**config.mk**
```make
export PLATFORM = asap7
export DESIGN_NAME = alarm_set_ctrl_flat
export DESIGN_NICKNAME = d
export VERILOG_FILES = /design/src/rtl/clock_pkg.sv /design/src/rtl/alarm_set_ctrl_if.sv /design/src/rtl/bcd_hhmm_add.sv /design/src/rtl/alarm_set_ctrl.sv /design/src/flat_wrapper.sv
export SDC_FILE = /design/constraint.sdc
export NUM_CORES = 1
export LEC_CHECK = 0
export BUFFER_PORTS_ARGS = -buffer_cell BUFx4_ASAP7_75t_R
export CAP_MARGIN = 20
export CORE_ASPECT_RATIO = 2
export CORE_MARGIN = 0.5
export CORE_UTILIZATION = 56
export CORNER = WC
export CTS_CLUSTER_DIAMETER = 30
export DETAILED_ROUTE_END_ITERATION = 10
export GPL_TIMING_DRIVEN = 0
export PLACE_DENSITY_LB_ADDON = 0.05
export SLEW_MARGIN = 20
export SYNTH_ARGS = -nofsm -noshare
export SYNTH_HDL_FRONTEND = slang
export SYNTH_HIERARCHICAL = 1
export SYNTH_MINIMUM_KEEP_SIZE = 0
export SYNTH_SLANG_ARGS = --single-unit
```
**constraint.sdc**
```tcl
# times in ps, capacitances in fF
create_clock -name clk -period 1201 [get_ports clk]
set_input_delay 180.15 -clock clk [delete_from_list [all_inputs] [get_ports clk]]
set_output_delay 180.15 -clock clk [all_outputs]
set_load 1 [all_outputs]
```
**src/rtl/clock_pkg.sv**
```systemverilog
// Shared definitions for the alarm-setting controller: FSM encoding, edit_mode
// codes, BCD time limits and default timing parameters.
package clock_pkg;

  typedef enum logic [2:0] {
    S_IDLE     = 3'd0,
    S_T_HR     = 3'd1,
    S_T_MIN    = 3'd2,
    S_COMMIT_T = 3'd3,
    S_A_HR     = 3'd4,
    S_A_MIN    = 3'd5,
    S_COMMIT_A = 3'd6,
    S_SNOOZE   = 3'd7
  } state_t;

  localparam logic [2:0] EM_IDLE  = 3'd0;
  localparam logic [2:0] EM_T_HR  = 3'd1;
  localparam logic [2:0] EM_T_MIN = 3'd2;
  localparam logic [2:0] EM_A_HR  = 3'd3;
  localparam logic [2:0] EM_A_MIN = 3'd4;

  localparam int HOUR_MAX     = 23;
  localparam int MIN_MAX      = 59;
  localparam int MIN_PER_HOUR = MIN_MAX + 1;

  localparam int TIMEOUT_DEF    = 30;
  localparam int SNOOZE_MIN_DEF = 5;
  localparam int SNOOZE_MAX_DEF = 3;

  typedef struct packed {
    logic [1:0] h_msb;
    logic [3:0] h_lsb;
    logic [3:0] m_msb;
    logic [3:0] m_lsb;
  } hhmm_t;

  function automatic logic [6:0] bcd2bin(input logic [3:0] msb, input logic [3:0] lsb);
    return 7'(msb) * 7'd10 + 7'(lsb);
  endfunction

  function automatic logic [2:0] mode_of(input state_t s);
    case (s)
      S_T_HR:  return EM_T_HR;
      S_T_MIN: return EM_T_MIN;
      S_A_HR:  return EM_A_HR;
      S_A_MIN: return EM_A_MIN;
      default: return EM_IDLE;
    endcase
  endfunction

endpackage

```
**src/rtl/alarm_set_ctrl_if.sv**
```systemverilog
// Button/time bus between the user-interface front end and the alarm-setting
// controller; slave is the controller side.
interface alarm_set_ctrl_if;
  logic       btn_mode;
  logic       btn_inc;
  logic       btn_ok;
  logic       btn_snooze;
  logic       alarm;
  logic [1:0] cur_hour_msb;
  logic [3:0] cur_hour_lsb;
  logic [3:0] cur_min_msb;
  logic [3:0] cur_min_lsb;
  logic [1:0] inhour_msb;
  logic [3:0] inhour_lsb;
  logic [3:0] inmin_msb;
  logic [3:0] inmin_lsb;
  logic       set_time;
  logic       set_alarm;
  logic       alm_off;
  logic       alm_on;
  logic [2:0] edit_mode;

  modport slave (
    input  btn_mode, btn_inc, btn_ok, btn_snooze, alarm,
           cur_hour_msb, cur_hour_lsb, cur_min_msb, cur_min_lsb,
    output inhour_msb, inhour_lsb, inmin_msb, inmin_lsb,
           set_time, set_alarm, alm_off, alm_on, edit_mode
  );

  modport master (
    output btn_mode, btn_inc, btn_ok, btn_snooze, alarm,
           cur_hour_msb, cur_hour_lsb, cur_min_msb, cur_min_lsb,
    input  inhour_msb, inhour_lsb, inmin_msb, inmin_lsb,
           set_time, set_alarm, alm_off, alm_on, edit_mode
  );
endinterface

```
**src/rtl/bcd_hhmm_add.sv**
```systemverilog
// Combinational BCD hh:mm + N minutes. hold_hour keeps the hour fixed so the
// minute field wraps on its own; adding 60 with hold_hour=0 steps the hour only.
module bcd_hhmm_add
  import clock_pkg::*;
(
  input  hhmm_t      a,
  input  logic [6:0] add_min,
  input  logic       hold_hour,
  output hhmm_t      sum
);

  logic [6:0] hr;
  logic [6:0] mn;
  logic [6:0] mt;
  logic [6:0] mo;
  logic [6:0] ho;
  logic       carry;

  always_comb begin
    hr    = bcd2bin({2'b00, a.h_msb}, a.h_lsb);
    mn    = bcd2bin(a.m_msb, a.m_lsb);
    mt    = mn + add_min;
    carry = (mt >= 7'(MIN_PER_HOUR));
    mo    = carry ? mt - 7'(MIN_PER_HOUR) : mt;
    ho    = hr;
    if (carry && !hold_hour)
      ho = (hr == 7'(HOUR_MAX)) ? 7'd0 : hr + 7'd1;
    sum.h_msb = 2'(ho / 7'd10);
    sum.h_lsb = 4'(ho % 7'd10);
    sum.m_msb = 4'(mo / 7'd10);
    sum.m_lsb = 4'(mo % 7'd10);
  end

endmodule

```
**src/rtl/alarm_set_ctrl.sv**
```systemverilog
// Alarm clock setting controller: time/alarm edit FSM, alarm enable, snooze
// and dismiss handling, with an inactivity timeout on edits.
module alarm_set_ctrl
  import clock_pkg::*;
#(
  parameter int TIMEOUT    = TIMEOUT_DEF,
  parameter int SNOOZE_MIN = SNOOZE_MIN_DEF,
  parameter int SNOOZE_MAX = SNOOZE_MAX_DEF
) (
  input  logic             clk,
  input  logic             reset,
  alarm_set_ctrl_if.slave  bus
);

  localparam int TO_W  = $clog2(TIMEOUT + 1);
  localparam int SNZ_W = $clog2(SNOOZE_MAX + 1);

  state_t           state;
  hhmm_t            edit_q;
  hhmm_t            alarm_q;
  hhmm_t            cur_t;
  hhmm_t            add_a;
  hhmm_t            add_sum;
  logic [6:0]       add_n;
  logic             add_hold;
  logic [TO_W-1:0]  to_cnt;
  logic [SNZ_W-1:0] snz_cnt;
  logic [2:0]       edit_mode_q;
  logic             set_time_q;
  logic             set_alarm_q;
  logic             alm_off_q;
  logic             alm_on_q;
  logic             b_mode;
  logic             b_ok;
  logic             b_inc;
  logic             b_snz;
  logic             any_btn;
  logic             in_edit;
  logic             timed_out;

  assign cur_t = {bus.cur_hour_msb, bus.cur_hour_lsb, bus.cur_min_msb, bus.cur_min_lsb};

  // Only the highest-priority button is serviced in a cycle.
  assign b_mode  = bus.btn_mode;
  assign b_ok    = bus.btn_ok & ~bus.btn_mode;
  assign b_inc   = bus.btn_inc & ~bus.btn_mode & ~bus.btn_ok;
  assign b_snz   = bus.btn_snooze & ~bus.btn_mode & ~bus.btn_ok & ~bus.btn_inc;
  assign any_btn = bus.btn_mode | bus.btn_ok | bus.btn_inc | bus.btn_snooze;

  assign in_edit   = (state == S_T_HR) || (state == S_T_MIN) ||
                     (state == S_A_HR) || (state == S_A_MIN);
  assign timed_out = !any_btn && (to_cnt == TO_W'(TIMEOUT - 1));

  // One adder serves snooze (from the stored alarm) and both increment kinds.
  always_comb begin
    add_a    = edit_q;
    add_n    = 7'd1;
    add_hold = 1'b1;
    case (state)
      S_IDLE: begin
        add_a    = alarm_q;
        add_n    = 7'(SNOOZE_MIN);
        add_hold = 1'b0;
      end
      S_T_HR, S_A_HR: begin
        add_n    = 7'(MIN_PER_HOUR);
        add_hold = 1'b0;
      end
      default: ;
    endcase
  end

  bcd_hhmm_add u_add (
    .a         (add_a),
    .add_min   (add_n),
    .hold_hour (add_hold),
    .sum       (add_sum)
  );

  always_ff @(posedge clk or negedge reset) begin
    if (!reset) begin
      state       <= S_IDLE;
      edit_mode_q <= EM_IDLE;
      edit_q      <= '0;
      alarm_q     <= '0;
      to_cnt      <= '0;
      snz_cnt     <= '0;
      set_time_q  <= 1'b0;
      set_alarm_q <= 1'b0;
      alm_off_q   <= 1'b0;
      alm_on_q    <= 1'b0;
    end else begin
      set_time_q  <= 1'b0;
      set_alarm_q <= 1'b0;
      alm_off_q   <= 1'b0;
      to_cnt      <= (in_edit && !any_btn) ? to_cnt + TO_W'(1) : '0;
      case (state)
        S_IDLE: begin
          if (b_mode) begin
            state       <= S_T_HR;
            edit_mode_q <= mode_of(S_T_HR);
            edit_q      <= cur_t;
          end else if (b_ok && bus.alarm) begin
            alm_off_q <= 1'b1;
            snz_cnt   <= '0;
          end else if (b_snz && bus.alarm) begin
            alm_off_q <= 1'b1;
            if (snz_cnt < SNZ_W'(SNOOZE_MAX)) begin
              alarm_q <= add_sum;
              edit_q  <= add_sum;
              snz_cnt <= snz_cnt + SNZ_W'(1);
              state   <= S_SNOOZE;
            end else begin
              snz_cnt <= '0;
            end
          end else if (b_snz) begin
            alm_on_q  <= ~alm_on_q;
            alm_off_q <= alm_on_q;
          end
        end
        S_T_HR, S_T_MIN: begin
          if (b_mode) begin
            state       <= S_A_HR;
            edit_mode_q <= mode_of(S_A_HR);
            edit_q      <= alarm_q;
          end else if (b_ok && state == S_T_HR) begin
            state       <= S_T_MIN;
            edit_mode_q <= mode_of(S_T_MIN);
          end else if (b_ok) begin
            state       <= S_COMMIT_T;
            edit_mode_q <= EM_IDLE;
            set_time_q  <= 1'b1;
          end else if (b_inc) begin
            edit_q <= add_sum;
          end else if (timed_out) begin
            state       <= S_IDLE;
            edit_mode_q <= EM_IDLE;
            to_cnt      <= '0;
          end
        end
        S_A_HR, S_A_MIN: begin
          if (b_mode) begin
            state       <= S_IDLE;
            edit_mode_q <= EM_IDLE;
          end else if (b_ok && state == S_A_HR) begin
            state       <= S_A_MIN;
            edit_mode_q <= mode_of(S_A_MIN);
          end else if (b_ok) begin
            state       <= S_COMMIT_A;
            edit_mode_q <= EM_IDLE;
            set_alarm_q <= 1'b1;
            alarm_q     <= edit_q;
            alm_on_q    <= 1'b1;
            snz_cnt     <= '0;
          end else if (b_inc) begin
            edit_q <= add_sum;
          end else if (timed_out) begin
            state       <= S_IDLE;
            edit_mode_q <= EM_IDLE;
            to_cnt      <= '0;
          end
        end
        S_SNOOZE: begin
          state       <= S_COMMIT_A;
          set_alarm_q <= 1'b1;
          alm_on_q    <= 1'b1;
        end
        S_COMMIT_T, S_COMMIT_A: begin
          state       <= S_IDLE;
          edit_mode_q <= EM_IDLE;
        end
      endcase
    end
  end

  assign bus.inhour_msb = edit_q.h_msb;
  assign bus.inhour_lsb = edit_q.h_lsb;
  assign bus.inmin_msb  = edit_q.m_msb;
  assign bus.inmin_lsb  = edit_q.m_lsb;
  assign bus.set_time   = set_time_q;
  assign bus.set_alarm  = set_alarm_q;
  assign bus.alm_off    = alm_off_q;
  assign bus.alm_on     = alm_on_q;
  assign bus.edit_mode  = edit_mode_q;

endmodule

```
**src/flat_wrapper.sv**
```systemverilog
// flat-port wrapper written by rule: the top's interface ports become plain ports
module alarm_set_ctrl_flat import clock_pkg::*;
#(
  parameter int TIMEOUT    = TIMEOUT_DEF,
  parameter int SNOOZE_MIN = SNOOZE_MIN_DEF,
  parameter int SNOOZE_MAX = SNOOZE_MAX_DEF
)
  (clk, reset, bus_btn_mode, bus_btn_inc, bus_btn_ok, bus_btn_snooze, bus_alarm, bus_cur_hour_msb, bus_cur_hour_lsb, bus_cur_min_msb, bus_cur_min_lsb, bus_inhour_msb, bus_inhour_lsb, bus_inmin_msb, bus_inmin_lsb, bus_set_time, bus_set_alarm, bus_alm_off, bus_alm_on, bus_edit_mode);
  alarm_set_ctrl_if bus_i ();
  input  logic clk;
  input  logic reset;
  input wire logic [$bits(bus_i.btn_mode)-1:0] bus_btn_mode;
  input wire logic [$bits(bus_i.btn_inc)-1:0] bus_btn_inc;
  input wire logic [$bits(bus_i.btn_ok)-1:0] bus_btn_ok;
  input wire logic [$bits(bus_i.btn_snooze)-1:0] bus_btn_snooze;
  input wire logic [$bits(bus_i.alarm)-1:0] bus_alarm;
  input wire logic [$bits(bus_i.cur_hour_msb)-1:0] bus_cur_hour_msb;
  input wire logic [$bits(bus_i.cur_hour_lsb)-1:0] bus_cur_hour_lsb;
  input wire logic [$bits(bus_i.cur_min_msb)-1:0] bus_cur_min_msb;
  input wire logic [$bits(bus_i.cur_min_lsb)-1:0] bus_cur_min_lsb;
  output wire logic [$bits(bus_i.inhour_msb)-1:0] bus_inhour_msb;
  output wire logic [$bits(bus_i.inhour_lsb)-1:0] bus_inhour_lsb;
  output wire logic [$bits(bus_i.inmin_msb)-1:0] bus_inmin_msb;
  output wire logic [$bits(bus_i.inmin_lsb)-1:0] bus_inmin_lsb;
  output wire logic [$bits(bus_i.set_time)-1:0] bus_set_time;
  output wire logic [$bits(bus_i.set_alarm)-1:0] bus_set_alarm;
  output wire logic [$bits(bus_i.alm_off)-1:0] bus_alm_off;
  output wire logic [$bits(bus_i.alm_on)-1:0] bus_alm_on;
  output wire logic [$bits(bus_i.edit_mode)-1:0] bus_edit_mode;
  assign bus_i.btn_mode = bus_btn_mode;
  assign bus_i.btn_inc = bus_btn_inc;
  assign bus_i.btn_ok = bus_btn_ok;
  assign bus_i.btn_snooze = bus_btn_snooze;
  assign bus_i.alarm = bus_alarm;
  assign bus_i.cur_hour_msb = bus_cur_hour_msb;
  assign bus_i.cur_hour_lsb = bus_cur_hour_lsb;
  assign bus_i.cur_min_msb = bus_cur_min_msb;
  assign bus_i.cur_min_lsb = bus_cur_min_lsb;
  assign bus_inhour_msb = bus_i.inhour_msb;
  assign bus_inhour_lsb = bus_i.inhour_lsb;
  assign bus_inmin_msb = bus_i.inmin_msb;
  assign bus_inmin_lsb = bus_i.inmin_lsb;
  assign bus_set_time = bus_i.set_time;
  assign bus_set_alarm = bus_i.set_alarm;
  assign bus_alm_off = bus_i.alm_off;
  assign bus_alm_on = bus_i.alm_on;
  assign bus_edit_mode = bus_i.edit_mode;
  alarm_set_ctrl #(.TIMEOUT(TIMEOUT), .SNOOZE_MIN(SNOOZE_MIN), .SNOOZE_MAX(SNOOZE_MAX)) u_core (.clk(clk), .reset(reset), .bus(bus_i));
endmodule
```
**asap7_excerpts/config.mk**
```make
# From asap7/config.mk (excerpt)
# A value set with ?= is a default, which the design's own settings replace.
export DONT_USE_CELLS          = *x1p*_ASAP7* *xp*_ASAP7*
export DONT_USE_CELLS          += SDF* ICG*
export MIN_ROUTING_LAYER       ?= M2
export MIN_CLK_ROUTING_LAYER   ?= M4
export MAX_ROUTING_LAYER       ?= M7
```
**asap7_excerpts/tech.lef**
```lef
# From asap7/lef/asap7_tech_1x_201209.lef (excerpt)
LAYER M2
  TYPE ROUTING ;
  DIRECTION HORIZONTAL ;
  WIDTH 0.018 ;
  PITCH 0.045 0.036 ;
END M2
LAYER M3
  TYPE ROUTING ;
  DIRECTION VERTICAL ;
  PITCH 0.036 ;
  WIDTH 0.018 ;
END M3
LAYER M4
  TYPE ROUTING ;
  DIRECTION HORIZONTAL ;
  PITCH 0.048 ;
  WIDTH 0.024 ;
END M4
LAYER M5
  TYPE ROUTING ;
  DIRECTION VERTICAL ;
  PITCH 0.048 ;
  WIDTH 0.024 ;
END M5
LAYER M6
  TYPE ROUTING ;
  DIRECTION HORIZONTAL ;
  PITCH 0.064 ;
  WIDTH 0.032 ;
END M6
LAYER M7
  TYPE ROUTING ;
  DIRECTION VERTICAL ;
  PITCH 0.064 ;
  WIDTH 0.032 ;
  TYPE ROUTING ;
  DIRECTION VERTICAL ;
END M7
# From asap7/lef/asap7sc7p5t_28_R_1x_220121a.lef (excerpt)
SITE asap7sc7p5t
  CLASS CORE ;
  SIZE 0.054 BY 0.270 ;
END asap7sc7p5t
```
**asap7_excerpts/setRC.tcl**
```tcl
# From asap7/setRC.tcl (excerpt)
# Resistance in kohm and capacitance in fF, per um of wire. Final timing uses extracted values instead.
set_layer_rc -layer M2 -resistance 4.62311E-02 -capacitance 1.84542E-01
set_layer_rc -layer M3 -resistance 3.63251E-02 -capacitance 1.53955E-01
set_layer_rc -layer M4 -resistance 2.03083E-02 -capacitance 1.89434E-01
set_layer_rc -layer M5 -resistance 1.93005E-02 -capacitance 1.71593E-01
set_layer_rc -layer M6 -resistance 1.18619E-02 -capacitance 1.76146E-01
set_layer_rc -layer M7 -resistance 1.25311E-02 -capacitance 1.47030E-01
set_wire_rc -signal -resistance 3.23151E-02 -capacitance 1.73323E-01
set_wire_rc -clock -resistance 5.13971E-02 -capacitance 1.44549E-01
```
**asap7_excerpts/cells.lib**
```liberty
/* Parts of the Liberty data used for synthesis and timing (excerpt, values as in the source). It
   holds, for a selection of cell families, the type with the most total area after synthesis of the
   first run. Some cells of the worst setup path after layout of the first run are included. Delay
   tables are given for some arcs of that path, cut to the rows and columns near its slews and
   loads. Where several tables fit an arc's edges, the slowest sets its delay; tables that set no
   delay on this path are left out. The other tables are samples, cut to their first index points.
   All files have the units and conditions of the first. Other cells, attributes and tables are
   omitted. */
/* asap7/lib/NLDM/asap7sc7p5t_AO_RVT_SS_nldm_211120.lib.gz */
library (asap7sc7p5t_AO_RVT_SS_nldm_211120) {
  delay_model : table_lookup;
  capacitive_load_unit (1,ff);
  leakage_power_unit : "1pW";
  time_unit : "1ps";
  voltage_unit : "1V";
  input_threshold_pct_fall : 50;
  input_threshold_pct_rise : 50;
  nom_temperature : 100;
  nom_voltage : 0.63;
  output_threshold_pct_fall : 50;
  output_threshold_pct_rise : 50;
  slew_lower_threshold_pct_fall : 10;
  slew_lower_threshold_pct_rise : 10;
  slew_upper_threshold_pct_fall : 90;
  slew_upper_threshold_pct_rise : 90;
  operating_conditions (PVT_0P63V_100C) {
    process : 1;
    temperature : 100;
    voltage : 0.63;
  }
  lu_table_template (delay_template_7x7_x1) {
    variable_1 : input_net_transition;
    variable_2 : total_output_net_capacitance;
  }
  cell (AO21x1_ASAP7_75t_R) {
    area : 0.08748;
    leakage_power () {
      value : 1595.57;
    }
    pin (Y) {
      direction : output;
      function : "(A1 * A2) + (B)";
    }
    pin (A1) {
      direction : input;
      capacitance : 0.514506;
      rise_capacitance : 0.514506;
      fall_capacitance : 0.50706;
    }
    pin (A2) {
      direction : input;
      capacitance : 0.528252;
      rise_capacitance : 0.528014;
      fall_capacitance : 0.528252;
    }
    pin (B) {
      direction : input;
      capacitance : 0.529141;
      rise_capacitance : 0.525341;
      fall_capacitance : 0.529141;
    }
  }
  cell (AO22x2_ASAP7_75t_R) {
    area : 0.1458;
    pin (Y) {
      direction : output;
      function : "(A1 * A2) + (B1 * B2)";
      timing () {
        related_pin : "B2";
        timing_sense : positive_unate;
        timing_type : combinational;
        when : "(!A1 * A2 * B1)";
        cell_fall (delay_template_7x7_x1) {
          index_1 ("10, 20, 40");
          index_2 ("1.44, 2.88, 5.76");
          values ( \
            "39.719, 45.0536, 53.8265", \
            "42.321, 47.6936, 56.4663", \
            "48.5419, 53.9151, 62.5897" \
          );
        }
      }
    }
    pin (A1) {
      direction : input;
      capacitance : 0.470834;
      rise_capacitance : 0.470834;
      fall_capacitance : 0.46931;
    }
    pin (A2) {
      direction : input;
      capacitance : 0.516788;
      rise_capacitance : 0.513191;
      fall_capacitance : 0.516788;
    }
    pin (B1) {
      direction : input;
      capacitance : 0.504317;
      rise_capacitance : 0.504317;
      fall_capacitance : 0.497997;
    }
    pin (B2) {
      direction : input;
      capacitance : 0.543511;
      rise_capacitance : 0.543511;
      fall_capacitance : 0.543232;
    }
  }
}
/* asap7/lib/NLDM/asap7sc7p5t_OA_RVT_SS_nldm_211120.lib.gz */
library (asap7sc7p5t_OA_RVT_SS_nldm_211120) {
  lu_table_template (delay_template_7x7_x1) {
    variable_1 : input_net_transition;
    variable_2 : total_output_net_capacitance;
  }
  cell (OA211x2_ASAP7_75t_R) {
    area : 0.11664;
    leakage_power () {
      value : 2244.72;
    }
    pin (Y) {
      direction : output;
      function : "(A1 * B * C) + (A2 * B * C)";
    }
    pin (A1) {
      direction : input;
      capacitance : 0.452518;
      rise_capacitance : 0.450054;
      fall_capacitance : 0.452518;
    }
    pin (A2) {
      direction : input;
      capacitance : 0.481403;
      rise_capacitance : 0.481403;
      fall_capacitance : 0.480953;
    }
    pin (B) {
      direction : input;
      capacitance : 0.364942;
      rise_capacitance : 0.364942;
      fall_capacitance : 0.359935;
    }
    pin (C) {
      direction : input;
      capacitance : 0.375156;
      rise_capacitance : 0.375156;
      fall_capacitance : 0.368269;
    }
  }
  cell (OA22x2_ASAP7_75t_R) {
    area : 0.1458;
    pin (Y) {
      direction : output;
      function : "(A1 * B1) + (A1 * B2) + (A2 * B1) + (A2 * B2)";
      timing () {
        related_pin : "B2";
        timing_sense : positive_unate;
        timing_type : combinational;
        when : "(A1 * !A2 * !B1)";
        cell_fall (delay_template_7x7_x1) {
          index_1 ("10, 20");
          index_2 ("2.88, 5.76, 11.52");
          values ( \
            "46.5044, 55.5715, 71.0617", \
            "49.3645, 58.4495, 73.9437" \
          );
        }
      }
    }
    pin (A1) {
      direction : input;
      capacitance : 0.505509;
      rise_capacitance : 0.501384;
      fall_capacitance : 0.505509;
    }
    pin (A2) {
      direction : input;
      capacitance : 0.543659;
      rise_capacitance : 0.543593;
      fall_capacitance : 0.543659;
    }
    pin (B1) {
      direction : input;
      capacitance : 0.46075;
      rise_capacitance : 0.46075;
      fall_capacitance : 0.460359;
    }
    pin (B2) {
      direction : input;
      capacitance : 0.51334;
      rise_capacitance : 0.51334;
      fall_capacitance : 0.508141;
    }
  }
}
/* asap7/lib/NLDM/asap7sc7p5t_SEQ_RVT_SS_nldm_220123.lib */
library (asap7sc7p5t_SEQ_RVT_SS_nldm_220123) {
  lu_table_template (delay_template_7x7) {
    variable_1 : input_net_transition;
    variable_2 : total_output_net_capacitance;
  }
  power_lut_template (passive_power_template_7x1) {
    variable_1 : input_transition_time;
  }
  cell (DFFASRHQNx1_ASAP7_75t_R) {
    area : 0.37908;
    leakage_power () {
      value : 4004.39;
    }
    pin (QN) {
      direction : output;
      function : "IQN";
      timing () {
        related_pin : "CLK";
        timing_sense : non_unate;
        timing_type : rising_edge;
        cell_rise (delay_template_7x7) {
          index_1 ("40, 80");
          index_2 ("0.72, 1.44, 2.88");
          values ( \
            "87.9139, 96.0466, 109.524", \
            "98.813, 106.946, 120.426" \
          );
        }
      }
    }
    pin (CLK) {
      direction : input;
      capacitance : 0.433982;
      rise_capacitance : 0.433982;
      fall_capacitance : 0.433396;
      internal_power () {
        when : "(!D * !RESETN * !SETN * !QN)";
        rise_power (passive_power_template_7x1) {
          index_1 ("5, 10");
          values ( \
            "0.212268, 0.210696" \
          );
        }
      }
    }
    pin (D) {
      direction : input;
      capacitance : 0.527811;
      rise_capacitance : 0.527811;
      fall_capacitance : 0.521693;
    }
    pin (RESETN) {
      direction : input;
      capacitance : 0.704025;
      rise_capacitance : 0.704025;
      fall_capacitance : 0.701066;
    }
    pin (SETN) {
      direction : input;
      capacitance : 1.02641;
      rise_capacitance : 1.02641;
      fall_capacitance : 1.0259;
    }
    ff (IQN,IQNN) {
      clear : "!SETN";
      clocked_on : "CLK";
      next_state : "!D";
      preset : "!RESETN";
    }
  }
}
/* asap7/lib/NLDM/asap7sc7p5t_SIMPLE_RVT_SS_nldm_211120.lib.gz */
library (asap7sc7p5t_SIMPLE_RVT_SS_nldm_211120) {
  lu_table_template (delay_template_7x7_x1) {
    variable_1 : input_net_transition;
    variable_2 : total_output_net_capacitance;
  }
  cell (AND2x4_ASAP7_75t_R) {
    area : 0.1458;
    pin (Y) {
      direction : output;
      function : "(A * B)";
      timing () {
        related_pin : "B";
        timing_sense : positive_unate;
        timing_type : combinational;
        cell_fall (delay_template_7x7_x1) {
          index_1 ("20, 40");
          index_2 ("2.88, 5.76");
          values ( \
            "32.4194, 37.0414", \
            "39.4953, 43.9945" \
          );
        }
      }
    }
    pin (A) {
      direction : input;
      capacitance : 0.952813;
      rise_capacitance : 0.952813;
      fall_capacitance : 0.933266;
    }
    pin (B) {
      direction : input;
      capacitance : 0.914873;
      rise_capacitance : 0.914334;
      fall_capacitance : 0.914873;
    }
  }
  cell (AND3x1_ASAP7_75t_R) {
    area : 0.08748;
    leakage_power () {
      value : 1507.8;
    }
    pin (Y) {
      direction : output;
      function : "(A * B * C)";
    }
    pin (A) {
      direction : input;
      capacitance : 0.548668;
      rise_capacitance : 0.547046;
      fall_capacitance : 0.548668;
    }
    pin (B) {
      direction : input;
      capacitance : 0.511133;
      rise_capacitance : 0.511133;
      fall_capacitance : 0.501984;
    }
    pin (C) {
      direction : input;
      capacitance : 0.510343;
      rise_capacitance : 0.510343;
      fall_capacitance : 0.499426;
    }
  }
  cell (NAND2x1_ASAP7_75t_R) {
    area : 0.08748;
    leakage_power () {
      value : 1019.9;
    }
    pin (Y) {
      direction : output;
      function : "(!A) + (!B)";
    }
    pin (A) {
      direction : input;
      capacitance : 0.924899;
      rise_capacitance : 0.924899;
      fall_capacitance : 0.89242;
    }
    pin (B) {
      direction : input;
      capacitance : 0.924444;
      rise_capacitance : 0.924352;
      fall_capacitance : 0.924444;
    }
  }
}
```
* Use of the excerpt's cells after synthesis of the first run
** Cells by type
- DFFASRHQNx1 :: number 45, area 17.059 µm²
- AO21x1 :: number 55, area 4.811 µm²
- NAND2x1 :: number 50, area 4.374 µm²
- OA211x2 :: number 37, area 4.316 µm²
- AND3x1 :: number 42, area 3.674 µm²
- AO22x2 :: number 11, area 1.604 µm²
- OA22x2 :: number 3, area 0.437 µm²
- AND2x4 :: number 2, area 0.292 µm²
- other types (39) :: number 363, area 36.129 µm²
- total :: number 608, area 72.696 µm²

* Cell delays on the worst setup path of the routed design of the first run
Loads are pin plus wire capacitance. Wire resistance can move a delay away from a plain table lookup.
** Launch
- Path type :: register to register
- Clock arrival at the launching flip-flop :: 84.8 ps
** Arc by arc
- DFFASRHQNx1 :: arc CLK to QN, transitions rise to rise, wire delay to the input 0.0 ps, slew at the input 42.9 ps, load capacitance 2.05 fF, arc delay 102.4 ps
- BUFx6f :: arc A to Y, transitions rise to rise, wire delay to the input 0.3 ps, slew at the input 51.0 ps, load capacitance 2.17 fF, arc delay 34.3 ps
- AND3x1 :: arc B to Y, transitions rise to rise, wire delay to the input 0.2 ps, slew at the input 12.9 ps, load capacitance 1.34 fF, arc delay 40.6 ps
- BUFx6f :: arc A to Y, transitions rise to rise, wire delay to the input 0.2 ps, slew at the input 30.1 ps, load capacitance 8.18 fF, arc delay 35.3 ps
- BUFx4f :: arc A to Y, transitions rise to rise, wire delay to the input 0.4 ps, slew at the input 27.0 ps, load capacitance 9.12 fF, arc delay 40.9 ps
- OA21x2 :: arc A2 to Y, transitions rise to rise, wire delay to the input 2.0 ps, slew at the input 40.8 ps, load capacitance 3.15 fF, arc delay 47.5 ps
- XNOR2x2 :: arc A to Y, transitions rise to fall, wire delay to the input 0.3 ps, slew at the input 31.7 ps, load capacitance 1.58 fF, arc delay 60.0 ps
- FAx1 :: arc CI to CON, transitions fall to rise, wire delay to the input 0.2 ps, slew at the input 19.5 ps, load capacitance 2.98 fF, arc delay 61.2 ps
- FAx1 :: arc CON to SN, transitions rise to fall, wire delay to the input 0.0 ps, slew at the input 113.9 ps, load capacitance 1.42 fF, arc delay 46.0 ps
- BUFx3 :: arc A to Y, transitions fall to fall, wire delay to the input 0.1 ps, slew at the input 73.1 ps, load capacitance 1.57 fF, arc delay 46.1 ps
- AO22x1 :: arc A1 to Y, transitions fall to fall, wire delay to the input 0.1 ps, slew at the input 15.5 ps, load capacitance 0.78 fF, arc delay 41.0 ps
- OA22x2 :: arc B2 to Y, transitions fall to fall, wire delay to the input 0.1 ps, slew at the input 19.9 ps, load capacitance 3.07 fF, arc delay 49.7 ps
- (+2 left out)
- XOR2x2 :: arc A to Y, transitions fall to rise, wire delay to the input 0.4 ps, slew at the input 23.4 ps, load capacitance 4.63 fF, arc delay 65.4 ps
- OAI21x1 :: arc A2 to Y, transitions rise to fall, wire delay to the input 1.1 ps, slew at the input 43.1 ps, load capacitance 4.45 fF, arc delay 37.2 ps
- BUFx3 :: arc A to Y, transitions fall to fall, wire delay to the input 0.5 ps, slew at the input 52.7 ps, load capacitance 3.35 fF, arc delay 44.7 ps
- OR3x1 :: arc C to Y, transitions fall to fall, wire delay to the input 0.2 ps, slew at the input 20.1 ps, load capacitance 1.58 fF, arc delay 52.7 ps
- AND2x4 :: arc B to Y, transitions fall to fall, wire delay to the input 0.2 ps, slew at the input 28.4 ps, load capacitance 3.32 fF, arc delay 35.8 ps
- OR4x2 :: arc A to Y, transitions fall to fall, wire delay to the input 0.8 ps, slew at the input 16.7 ps, load capacitance 1.08 fF, arc delay 63.9 ps
- NAND2x1 :: arc A to Y, transitions fall to rise, wire delay to the input 0.1 ps, slew at the input 25.2 ps, load capacitance 0.86 fF, arc delay 23.0 ps
- AOI211x1 :: arc B to Y, transitions rise to fall, wire delay to the input 0.1 ps, slew at the input 24.8 ps, load capacitance 2.95 fF, arc delay 29.3 ps
- AND3x1 :: arc C to Y, transitions fall to fall, wire delay to the input 0.6 ps, slew at the input 72.6 ps, load capacitance 0.60 fF, arc delay 40.7 ps
- AO21x1 :: arc B to Y, transitions fall to fall, wire delay to the input 0.0 ps, slew at the input 13.2 ps, load capacitance 0.59 fF, arc delay 32.5 ps
- AO221x1 :: arc B1 to Y, transitions fall to fall, wire delay to the input 0.0 ps, slew at the input 14.7 ps, load capacitance 0.73 fF, arc delay 43.6 ps
- AO22x2 :: arc B2 to Y, transitions fall to fall, wire delay to the input 0.1 ps, slew at the input 19.4 ps, load capacitance 0.65 fF, arc delay 39.2 ps
** End of the path
- Data arrival time :: 1281.1 ps
- Required time :: 1282.6 ps
- Slack :: 1.5 ps

==> flow_metrics.env, run 1 <==
export IMPL_die_h_um=17.11
export IMPL_ys_async_sr_fraction_pct=100.0
export IMPL_clock_latency_ps=87
export IMPL_io_pins=42
export IMPL_grt_pass1_wl_um=2840
export IMPL_start_util_pct=57.10
export IMPL_setup_viol=0
export IMPL_crit_type="reg -> reg"
export IMPL_startpoint_type="flop"
export IMPL_grtUsagem4_pct=1.207
export IMPL_finalCritPeriodShare_pct=99.88
export IMPL_drt_m2_wl_um=532
export IMPL_critPathCaptureType="flop"
export IMPL_route_detailed_drc=0
export IMPL_slew_headroom_pct=36.45
export IMPL_ctsHtreeMaxLevel=2
export IMPL_port_buffers=37
export IMPL_firstDrtPassIters=4
export IMPL_area_delta_synth_final_pct=19.41
export IMPL_synth_top_cell_area_share_pct=23.47
export IMPL_critPathSlowestCell="FAx1"
export IMPL_cap_viol_max_count=0
export IMPL_stdcell_count=864
export IMPL_vias_per_cell=7.299
export IMPL_critPathMaxStageDelay_ps=107
export IMPL_layout_drive_gt1_share_pct=41.96
export IMPL_hold_depth=1
export IMPL_cts_clk_slew_worst_paths_ps=43
export IMPL_ys_seq_area_share_pct=23.47
export IMPL_hpwlAfterDp_um=1425
export IMPL_cp_cell_sequence="BUFx6f > AND3x1 > BUFx6f > BUFx4f > OA21x2 > XNOR2x2 > FAx1 > BUFx3 > AO22x1 > OA22x2 > OA21x2 > OA22x2 > XOR2x2 > OAI21x1 > BUFx3 > OR3x1 > AND2x4 > OR4x2 > NAND2x1 > AOI211x1 > AND3x1 > AO21x1 > AO221x1 > AO22x2"
export IMPL_clock_sinks=45
export IMPL_layout_nets=772
export IMPL_fmax_mhz=833.7
export IMPL_ff2ff_setup_slack_ps=1
export IMPL_status="complete, no violations"
export IMPL_num_vias=6306
export IMPL_syn_inst=608
export IMPL_grt_max_degree=46
export IMPL_yosysUniqueCellTypes=47
export IMPL_most_common_layout_cells="77 x INVx1, 66 x BUFx2, 53 x AO21x1, 49 x NAND2x1"
export IMPL_grt_use_m3_pct=37.68
export IMPL_cts_tree="built"
export IMPL_num_antenna_cells=0
export IMPL_drtIter0Drc=130
export IMPL_antenna_left=0
export IMPL_tightest_slew_ps=203.4
export IMPL_rsz0062_at_grt="true"
export IMPL_period_minus_slack_ps=1200
export IMPL_finalHoldViolCount=0
export IMPL_worstPathArrival_ps=1281
export IMPL_overflow=0
export IMPL_tns_ps=0
export IMPL_final_util_pct=68.19
export IMPL_track_usage_pct=14.77
export IMPL_wl_m4_um=155
export IMPL_worstReg2RegStart="u_core/state[1]"
export IMPL_cp_max_fo=10
export IMPL_slew_violations=0
export IMPL_r2r_end="u_core/bus.inhour_lsb[2]"
export IMPL_rows=59
export IMPL_crit_family="compound AO/OA/AOI/OAI gates"
export IMPL_dieArea_um2=155.0
export IMPL_busiest_layer="M3"
export IMPL_wl_m3_um=1138
export IMPL_hold_path_class="reg -> reg"
export IMPL_final_common_cell="INVx1"
export IMPL_dp_cells=808
export IMPL_reg2reg_depth=24
export IMPL_totalWireLength_um=1891
export IMPL_synth_warnings=34
export IMPL_synthTopCellsByArea="DFFASRHQNx1 23%, AO21x1 6.6%, NAND2x1 6.0%"
export IMPL_cp_buffers_inverters=5
export IMPL_required_ps=1283
export IMPL_syn_area_um2=72.70
export IMPL_min_to="u_core/snz_cnt[1]"
export IMPL_hold_buffers=0
export IMPL_core_area_um2=127.3
export IMPL_synth_seq_cells=45
export IMPL_grt_pass1_vias=5665
export IMPL_ctsRootBufferMaster="BUFx4"
export IMPL_worstHoldStart="u_core/snz_cnt[1]"
export IMPL_finClkSkew_ps=6.844
export IMPL_wl_per_cell_um=2.189
export IMPL_yosysTopAreaCell="DFFASRHQNx1"
export IMPL_m2_usage_pct=27.61
export IMPL_syn_avg_cell_area_um2=0.1196
export IMPL_ys_flop_type="DFFASRHQNx1"
export IMPL_die_w_um=9.056
export IMPL_clockBufferDepth=2
export IMPL_cts_buffers=5
export IMPL_gp_congestion=0.5822
[registers in the layout, summed over array words and instances (netlist names)]
name / flops
u_core/bus.inmin_msb: 4
u_core/to_cnt: 5
u_core/state: 3
u_core/bus.set_time: 1
u_core/bus.alm_on: 1
u_core/alarm_q: 14
u_core/bus.edit_mode: 3
u_core/bus.alm_off: 1
u_core/bus.inhour_msb: 2
u_core/snz_cnt: 2
u_core/bus.inhour_lsb: 4
u_core/bus.inmin_lsb: 4
u_core/bus.set_alarm: 1
[per-layer routing]
layer  vias to the layer above  part of all wire, %
M7                           -                    0
M6                           0                    0
M5                           0                  3.4
M4                          78                  8.2
M3                         467                   60
M2                        3437                   28
M1                        2324                    -
[timing repair]
action	CTS	global route
pin swaps	12	28
cloned	0	0
setup endpoints to repair	18	11
gates resized for setup	17	3
setup buffers	26	25
[synth_stat cells (16+ instances only)]
cell type,instances
NOR2x1,20
NAND2x1,50
OA21x2,34
BUFx2,30
AND2x2,26
DFFASRHQNx1,45
AO221x1,17
OA211x2,37
AO21x1,55
XNOR2x2,16
INVx1,81
OR3x1,17
AND3x1,42
[layout make-up]
cell class	count	area [µm²]
Sequential cell	45	17.06
Fill cell	755	40.50
Buffer	41	3.849
Tie cell	48	2.100
Clock inverter	3	0.2624
Multi-Input combinational cell	435	48.27
Inverter	82	3.689
Timing Repair Buffer	87	7.625
Tap cell	118	3.441
Clock buffer	5	0.5103
[cell families after synthesis]
group / Yosys count / synth area share (%)
buf+inv: 125 / 10.19
xor+xnor: 33 / 7.341
other cells: 3 / 0.1805
compound gates: 215 / 34.20
fa+ha+maj: 10 / 2.407
simple gates: 177 / 22.22
flops: 45 / 23.47
[through the flow]
stage | area (µm²) | hold WS, ps | worst slack (ps)
2_1_floorplan | 74.77 | 84.68 | -37.27
3_3_place_gp | 81.98 | 88.13 | -168.0
3_5_place_dp | 81.98 | 90.38 | -177.3
4_1_cts | 85.18 | 89.43 | 1.302
5_1_grt | 86.81 | 93.65 | -15.64
6_report | 86.81 | 90.63 | 1.473
[worst max path at each step]
stage                                from                  endpoint  slack [ps]  cells past startpoint
after floorplan           u_core/state[2]  u_core/bus.inhour_lsb[1]         -37                     25
after global placement    u_core/state[2]  u_core/bus.inhour_lsb[1]        -168                     24
after detailed placement  u_core/state[2]  u_core/bus.inhour_lsb[1]        -177                     24
after CTS                 u_core/state[1]  u_core/bus.inhour_lsb[2]           1                     26
after global routing      u_core/state[1]  u_core/bus.inhour_lsb[2]         -16                     24
final                     u_core/state[1]  u_core/bus.inhour_lsb[2]           1                     24
Power of run 1 is left out: the tool's default activity adds up to more than one toggle a clock period on the data nets, which glitch-free logic cannot reach.
==> run 2, diff against run 1 <==
--- a/config.mk
+++ b/config.mk
@@ -5,14 +5,14 @@
 export SDC_FILE = /design/constraint.sdc
 export NUM_CORES = 1
 export LEC_CHECK = 0
-export BUFFER_PORTS_ARGS = -buffer_cell BUFx4_ASAP7_75t_R
 export CAP_MARGIN = 20
 export CORE_ASPECT_RATIO = 2
 export CORE_MARGIN = 0.5
-export CORE_UTILIZATION = 56
+export CORE_UTILIZATION = 58
 export CORNER = WC
 export CTS_CLUSTER_DIAMETER = 30
 export DETAILED_ROUTE_END_ITERATION = 10
+export DONT_BUFFER_PORTS = 1
 export GPL_TIMING_DRIVEN = 0
 export PLACE_DENSITY_LB_ADDON = 0.05
 export SLEW_MARGIN = 20
==> run 2 against run 1 <==
Net effect:
- setup slack better by 22 ps
- worst hold slack worse by 38 ps
- maximum frequency is 1.8% higher
- die area down 3.2%
- sequential share of layout area is 1.1 points higher
- largest cell class unchanged
- wire length down 13%
- clock skew down 0.28 ps
- critical path type unchanged
- global-route usage is 1.4 points lower
==> flow_metrics.env, run 2 (synthesis gave the netlist of run 1 again) <==
export IMPL_status="complete, no violations"
export IMPL_worstReg2RegStart="u_core/state[1]"
export IMPL_grt_max_degree=46
export IMPL_num_vias=5963
export IMPL_grt_pass1_vias=5068
export IMPL_num_antenna_cells=0
export IMPL_wl_m3_um=891
export IMPL_hpwlAfterDp_um=1210
export IMPL_slew_violations=0
export IMPL_track_usage_pct=13.40
export IMPL_route_detailed_drc=0
export IMPL_final_common_cell="INVx1"
export IMPL_antenna_left=0
export IMPL_dp_cells=769
export IMPL_stdcell_count=815
export IMPL_worstPathArrival_ps=1261
export IMPL_setup_viol=0
export IMPL_cp_max_fo=8
export IMPL_layout_drive_gt1_share_pct=37.63
export IMPL_drtIter0Drc=193
export IMPL_core_area_um2=122.6
export IMPL_cts_clk_slew_worst_paths_ps=43
export IMPL_clock_latency_ps=86
export IMPL_firstDrtPassIters=4
export IMPL_tightest_slew_ps=196.0
export IMPL_io_pins=42
export IMPL_cap_viol_max_count=0
export IMPL_tns_ps=0
export IMPL_gp_congestion=0.5758
export IMPL_rows=58
export IMPL_area_delta_synth_final_pct=13.02
export IMPL_critPathCaptureType="flop"
export IMPL_clock_sinks=45
export IMPL_cts_tree="built"
export IMPL_die_h_um=16.83
export IMPL_fmax_mhz=849.1
export IMPL_top_register="u_core/alarm_q"
export IMPL_vias_per_cell=7.317
export IMPL_finalCritPeriodShare_pct=98.06
export IMPL_required_ps=1284
export IMPL_totalWireLength_um=1654
export IMPL_finClkSkew_ps=6.562
export IMPL_worst_slack_ps=23.25
export IMPL_wl_m4_um=165
export IMPL_most_common_layout_cells="78 x INVx1, 59 x BUFx2, 54 x AO21x1, 50 x NAND2x1"
export IMPL_port_buffers=0
export IMPL_slew_headroom_pct=38.76
export IMPL_wl_per_cell_um=2.029
export IMPL_dieArea_um2=150.1
export IMPL_clockBufferDepth=2
export IMPL_hold_path_class="in -> async"
export IMPL_ctsHtreeMaxLevel=2
export IMPL_hold_buffers=0
export IMPL_crit_type="reg -> reg"
export IMPL_ctsRootBufferMaster="BUFx4"
export IMPL_pre_cts_slack_ps=-144.6
export IMPL_start_util_pct=59.29
export IMPL_finalHoldViolCount=0
export IMPL_crit_start="u_core/state[1]"
export IMPL_rsz0062_at_grt="true"
export IMPL_grt_pass1_wl_um=2531
export IMPL_die_w_um=8.916
export IMPL_drt_m2_wl_um=566
export IMPL_largest_reg_flops=14
export IMPL_largest_registers="u_core/alarm_q (14), u_core/to_cnt (5)"
export IMPL_startpoint_type="flop"
export IMPL_period_minus_slack_ps=1178
export IMPL_cts_buffers=5
export IMPL_layout_nets=725
export IMPL_overflow=0
run 2: worst paths after layout:
check / slack, ps / to / cells past startpoint
max in group asynchronous: 1125 / u_core/alarm_q[13] / 0
max: 23 / u_core/bus.inhour_lsb[3] / 25
min in group clk: 89 / u_core/snz_cnt[1] / 1
max reg2reg: 23 / u_core/bus.inhour_lsb[3] / 25
min reg2reg: 89 / u_core/snz_cnt[1] / 1
min: 52 / u_core/to_cnt[3] / 0
run 2: layout make-up:
class	count	area, µm²
multi-input cells	435	48.20
fillers	747	40.46
flip-flops and latches	45	17.06
plain buffers	41	3.878
inverters	82	3.674
well taps	116	3.383
repair buffers	40	3.091
tie cells	48	2.100
clock buffers	5	0.5103
clock inverters	3	0.2624
run 2: repair_timing:
action	in CTS	in global routing
resized for setup	13	3
setup endpoints to repair	18	12
pin swaps	15	16
hold endpoints to repair	0	0
setup buffers	21	17
gates cloned	0	2
run 2: metrics by stage:
stage	area (µm²)	utilization, %	hold WS [ps]
floorplan	74.77	-	84.68
detailed placement	78.15	63.73	89.52
global placement	78.15	63.73	88.87
CTS	80.89	65.97	52.33
finish	82.16	67.00	52.44
global route	82.16	67.00	47.44
run 2: worst max-delay path, stage by stage (launching register included):
cell	delay [ps]
DFFASRHQNx1	109
BUFx6f	37
AND3x2	30
BUFx6f	32
BUFx12f	29
NAND2x1	15
OA21x2	56
INVx2	25
FAx1	73
INVx1	35
FAx1	53
MAJx2	58
AND4x2	53
OR3x1	30
XNOR2x2	62
AND3x4	42
OA21x2	46
AND2x2	34
AO221x2	62
OA211x2	51
OA211x2	51
OA22x2	44
AND3x1	27
AO21x1	32
AO221x1	43
AO22x2	40
run 2: routing by layer:
| layer | up-vias | share of wire (%) | global-route usage, % |
|---|---|---|---|
| M7 | - | 0 | 0 |
| M6 | 0 | 0 | 0 |
| M5 | 0 | 1.8 | 2.251 |
| M4 | 41 | 10 | 2.013 |
| M3 | 409 | 54 | 29.26 |
| M2 | 3281 | 34 | 31.25 |
| M1 | 2232 | - | - |
Power of run 2 is left out for the same reason.
==> run 3, diff against run 2 <==
--- a/config.mk
+++ b/config.mk
@@ -14,7 +14,7 @@
 export DETAILED_ROUTE_END_ITERATION = 10
 export DONT_BUFFER_PORTS = 1
 export GPL_TIMING_DRIVEN = 0
-export PLACE_DENSITY_LB_ADDON = 0.05
+export PLACE_DENSITY = 0.79
 export SLEW_MARGIN = 20
 export SYNTH_ARGS = -nofsm -noshare
 export SYNTH_HDL_FRONTEND = slang
==> run 3 against run 2 <==
Net effect:
- wire length shrank 3.4%
- final area shrank 1.5%
- core utilization shrank 0.98 points
- setup slack gained 19 ps
- sequential cell count is the same
- non-clock buffer count shrank 17
- final cell count shrank 2.1%
- maximum frequency grew 1.6%
- critical endpoint is now u_core/bus.inhour_lsb[1]
==> flow_metrics.env, run 3 (synthesis gave the netlist of run 1 again) <==
export IMPL_cts_tree="built"
export IMPL_wl_per_cell_um=2.003
export IMPL_cp_buffers_inverters=4
export IMPL_dieArea_um2=150.1
export IMPL_fillers=690
export IMPL_firstDrtPassIters=4
export IMPL_tns_ps=0
export IMPL_critPathCaptureType="flop"
export IMPL_area_delta_synth_final_pct=11.37
export IMPL_ctsHtreeMaxLevel=2
export IMPL_pre_cts_slack_ps=-145.9
export IMPL_crit_start="u_core/state[0]"
export IMPL_ff2ff_setup_slack_ps=42
export IMPL_worst_slack_ps=41.79
export IMPL_setup_viol=0
export IMPL_final_common_cell="INVx1"
export IMPL_die_h_um=16.83
export IMPL_finalHoldViolCount=0
export IMPL_r2r_end="u_core/bus.inhour_lsb[1]"
export IMPL_clock_latency_ps=84
export IMPL_slew_violations=0
export IMPL_core_area_um2=122.6
export IMPL_finClkSkew_ps=6.283
export IMPL_clock_sinks=45
export IMPL_crit_end="u_core/bus.inhour_lsb[1]"
export IMPL_port_buffers=0
export IMPL_slew_headroom_pct=38.29
export IMPL_status="complete, no violations"
export IMPL_critPathSlowestCell="DFFASRHQNx1"
export IMPL_worstReg2RegStart="u_core/state[0]"
export IMPL_tightest_slew_ps=197.5
export IMPL_grt_max_degree=46
export IMPL_crit_family="simple AND/OR/NAND/NOR gates"
export IMPL_required_ps=1259
export IMPL_num_vias=5898
export IMPL_cap_viol_max_count=0
export IMPL_crit_top_cell="AND3x1"
export IMPL_cts_buffers=5
export IMPL_most_common_layout_cells="78 x INVx1, 53 x AO21x1, 50 x NAND2x1, 45 x DFFASRHQNx1, 45 x TIEHIx1"
export IMPL_worstPathArrival_ps=1217
export IMPL_final_area_um2=80.96
export IMPL_placed_cell_area_um2=78.15
export IMPL_totalWireLength_um=1598
export IMPL_m2_usage_pct=30.38
export IMPL_clockBufferDepth=2
export IMPL_cp_max_fo=10
export IMPL_start_util_pct=59.29
export IMPL_multi_input_area_um2=48.26
export IMPL_grt_pass1_wl_um=2539
export IMPL_hold_buffers=0
export IMPL_crit_type="reg -> reg"
export IMPL_cp_depth=24
export IMPL_hpwlAfterDp_um=1217
export IMPL_reg2reg_depth=24
export IMPL_rsz0062_at_grt="false"
export IMPL_io_pins=42
export IMPL_track_usage_pct=13.30
export IMPL_top_register="u_core/alarm_q"
export IMPL_gp_congestion=0.5990
export IMPL_cp_cell_sequence="AND3x1 > BUFx6f > BUFx12f > NAND2x1 > OA21x2 > INVx2 > FAx1 > INVx1 > FAx1 > MAJx2 > AND4x2 > OR3x1 > XNOR2x2 > AND3x4 > OA211x2 > AND2x4 > XNOR2x2 > OR2x2 > AND3x1 > AO21x2 > AND3x1 > AO21x1 > AO221x1 > AO22x2"
export IMPL_finalCritPeriodShare_pct=96.52
export IMPL_rows=58
export IMPL_fmax_mhz=862.7
export IMPL_ctsRootBufferMaster="BUFx4"
export IMPL_period_minus_slack_ps=1159
export IMPL_grt_pass1_vias=5333
export IMPL_cts_clk_slew_worst_paths_ps=41
export IMPL_antenna_left=0
export IMPL_largest_registers="u_core/alarm_q (14), u_core/to_cnt (5)"
export IMPL_hold_path_class="in -> async"
export IMPL_startpoint_type="flop"
export IMPL_vias_per_cell=7.391
export IMPL_num_antenna_cells=0
export IMPL_layout_drive_gt1_share_pct=36.07
export IMPL_route_detailed_drc=0
export IMPL_grtUsagem4_pct=2.600
export IMPL_largest_reg_flops=14
export IMPL_busiest_layer="M2"
export IMPL_drtIter0Drc=204
export IMPL_overflow=0
export IMPL_regArea_um2=17.06
export IMPL_layout_nets=708
export IMPL_die_w_um=8.916
export IMPL_critPathMaxStageDelay_ps=119
export IMPL_grt_use_m3_pct=28.47
[run 3: changes by cell type in the layout (fill, tap and decap cells not counted), sizes merged]
cell  delta
BUF     -16
INV      -1
[run 3: stage by stage]
step | util, % | std cells | hold slack (ps)
6_report | 66.03 | 798 | 55.74
3_5_place_dp | 63.73 | 769 | 90.59
4_1_cts | 65.97 | 797 | 55.30
2_1_floorplan | - | 653 | 84.68
3_3_place_gp | 63.73 | 769 | 88.54
5_1_grt | 66.03 | 798 | 50.53
[run 3: area by class of cell]
class                   instances  area share (%)
multi-input cells             435           59.61
clock inverters                 2          0.1981
clock buffers                   6          0.8464
well taps                     116           4.178
repair buffers                 25           2.413
flip-flops and latches         45           21.07
plain buffers                  39           4.556
tie cells                      48           2.593
inverters                      82           4.538
[run 3: worst reg2reg max path: cells and delay by family (launching register included)]
family | cells | stage delay [ps]
XOR/XNOR | 2 | 114
flip-flops | 1 | 119
buffers and inverters | 4 | 125
AO/OA/AOI/OAI | 6 | 231
AND/OR/NAND/NOR | 9 | 352
adder cells (fa/ha/maj) | 3 | 193
[run 3: how the worst min path moves through the flow]
stage	start	depth (start not counted)	endpoint	slack (ps)
floorplan	u_core/snz_cnt[1]	1	u_core/snz_cnt[1]	85
global placement	u_core/snz_cnt[1]	1	u_core/snz_cnt[1]	89
detailed placement	u_core/snz_cnt[1]	1	u_core/snz_cnt[1]	91
CTS	reset	0	u_core/bus.edit_mode[0]	55
global route	reset	0	u_core/bus.set_time	51
finish	reset	0	u_core/bus.edit_mode[2]	56
[run 3: repair_timing]
item,in CTS,in global routing
setup endpoints to repair,18,11
setup buffers,22,3
gates resized for setup,11,9
pin swaps,14,7
[run 3: per-layer routing]
layer  vias up  routed length [µm]
M1        2198                   -
M2        3224                 516
M3         435                 840
M4          41                 190
M5           0                  50
M6           0                   0
M7           -                   0
Power of run 3 is left out for the same reason.
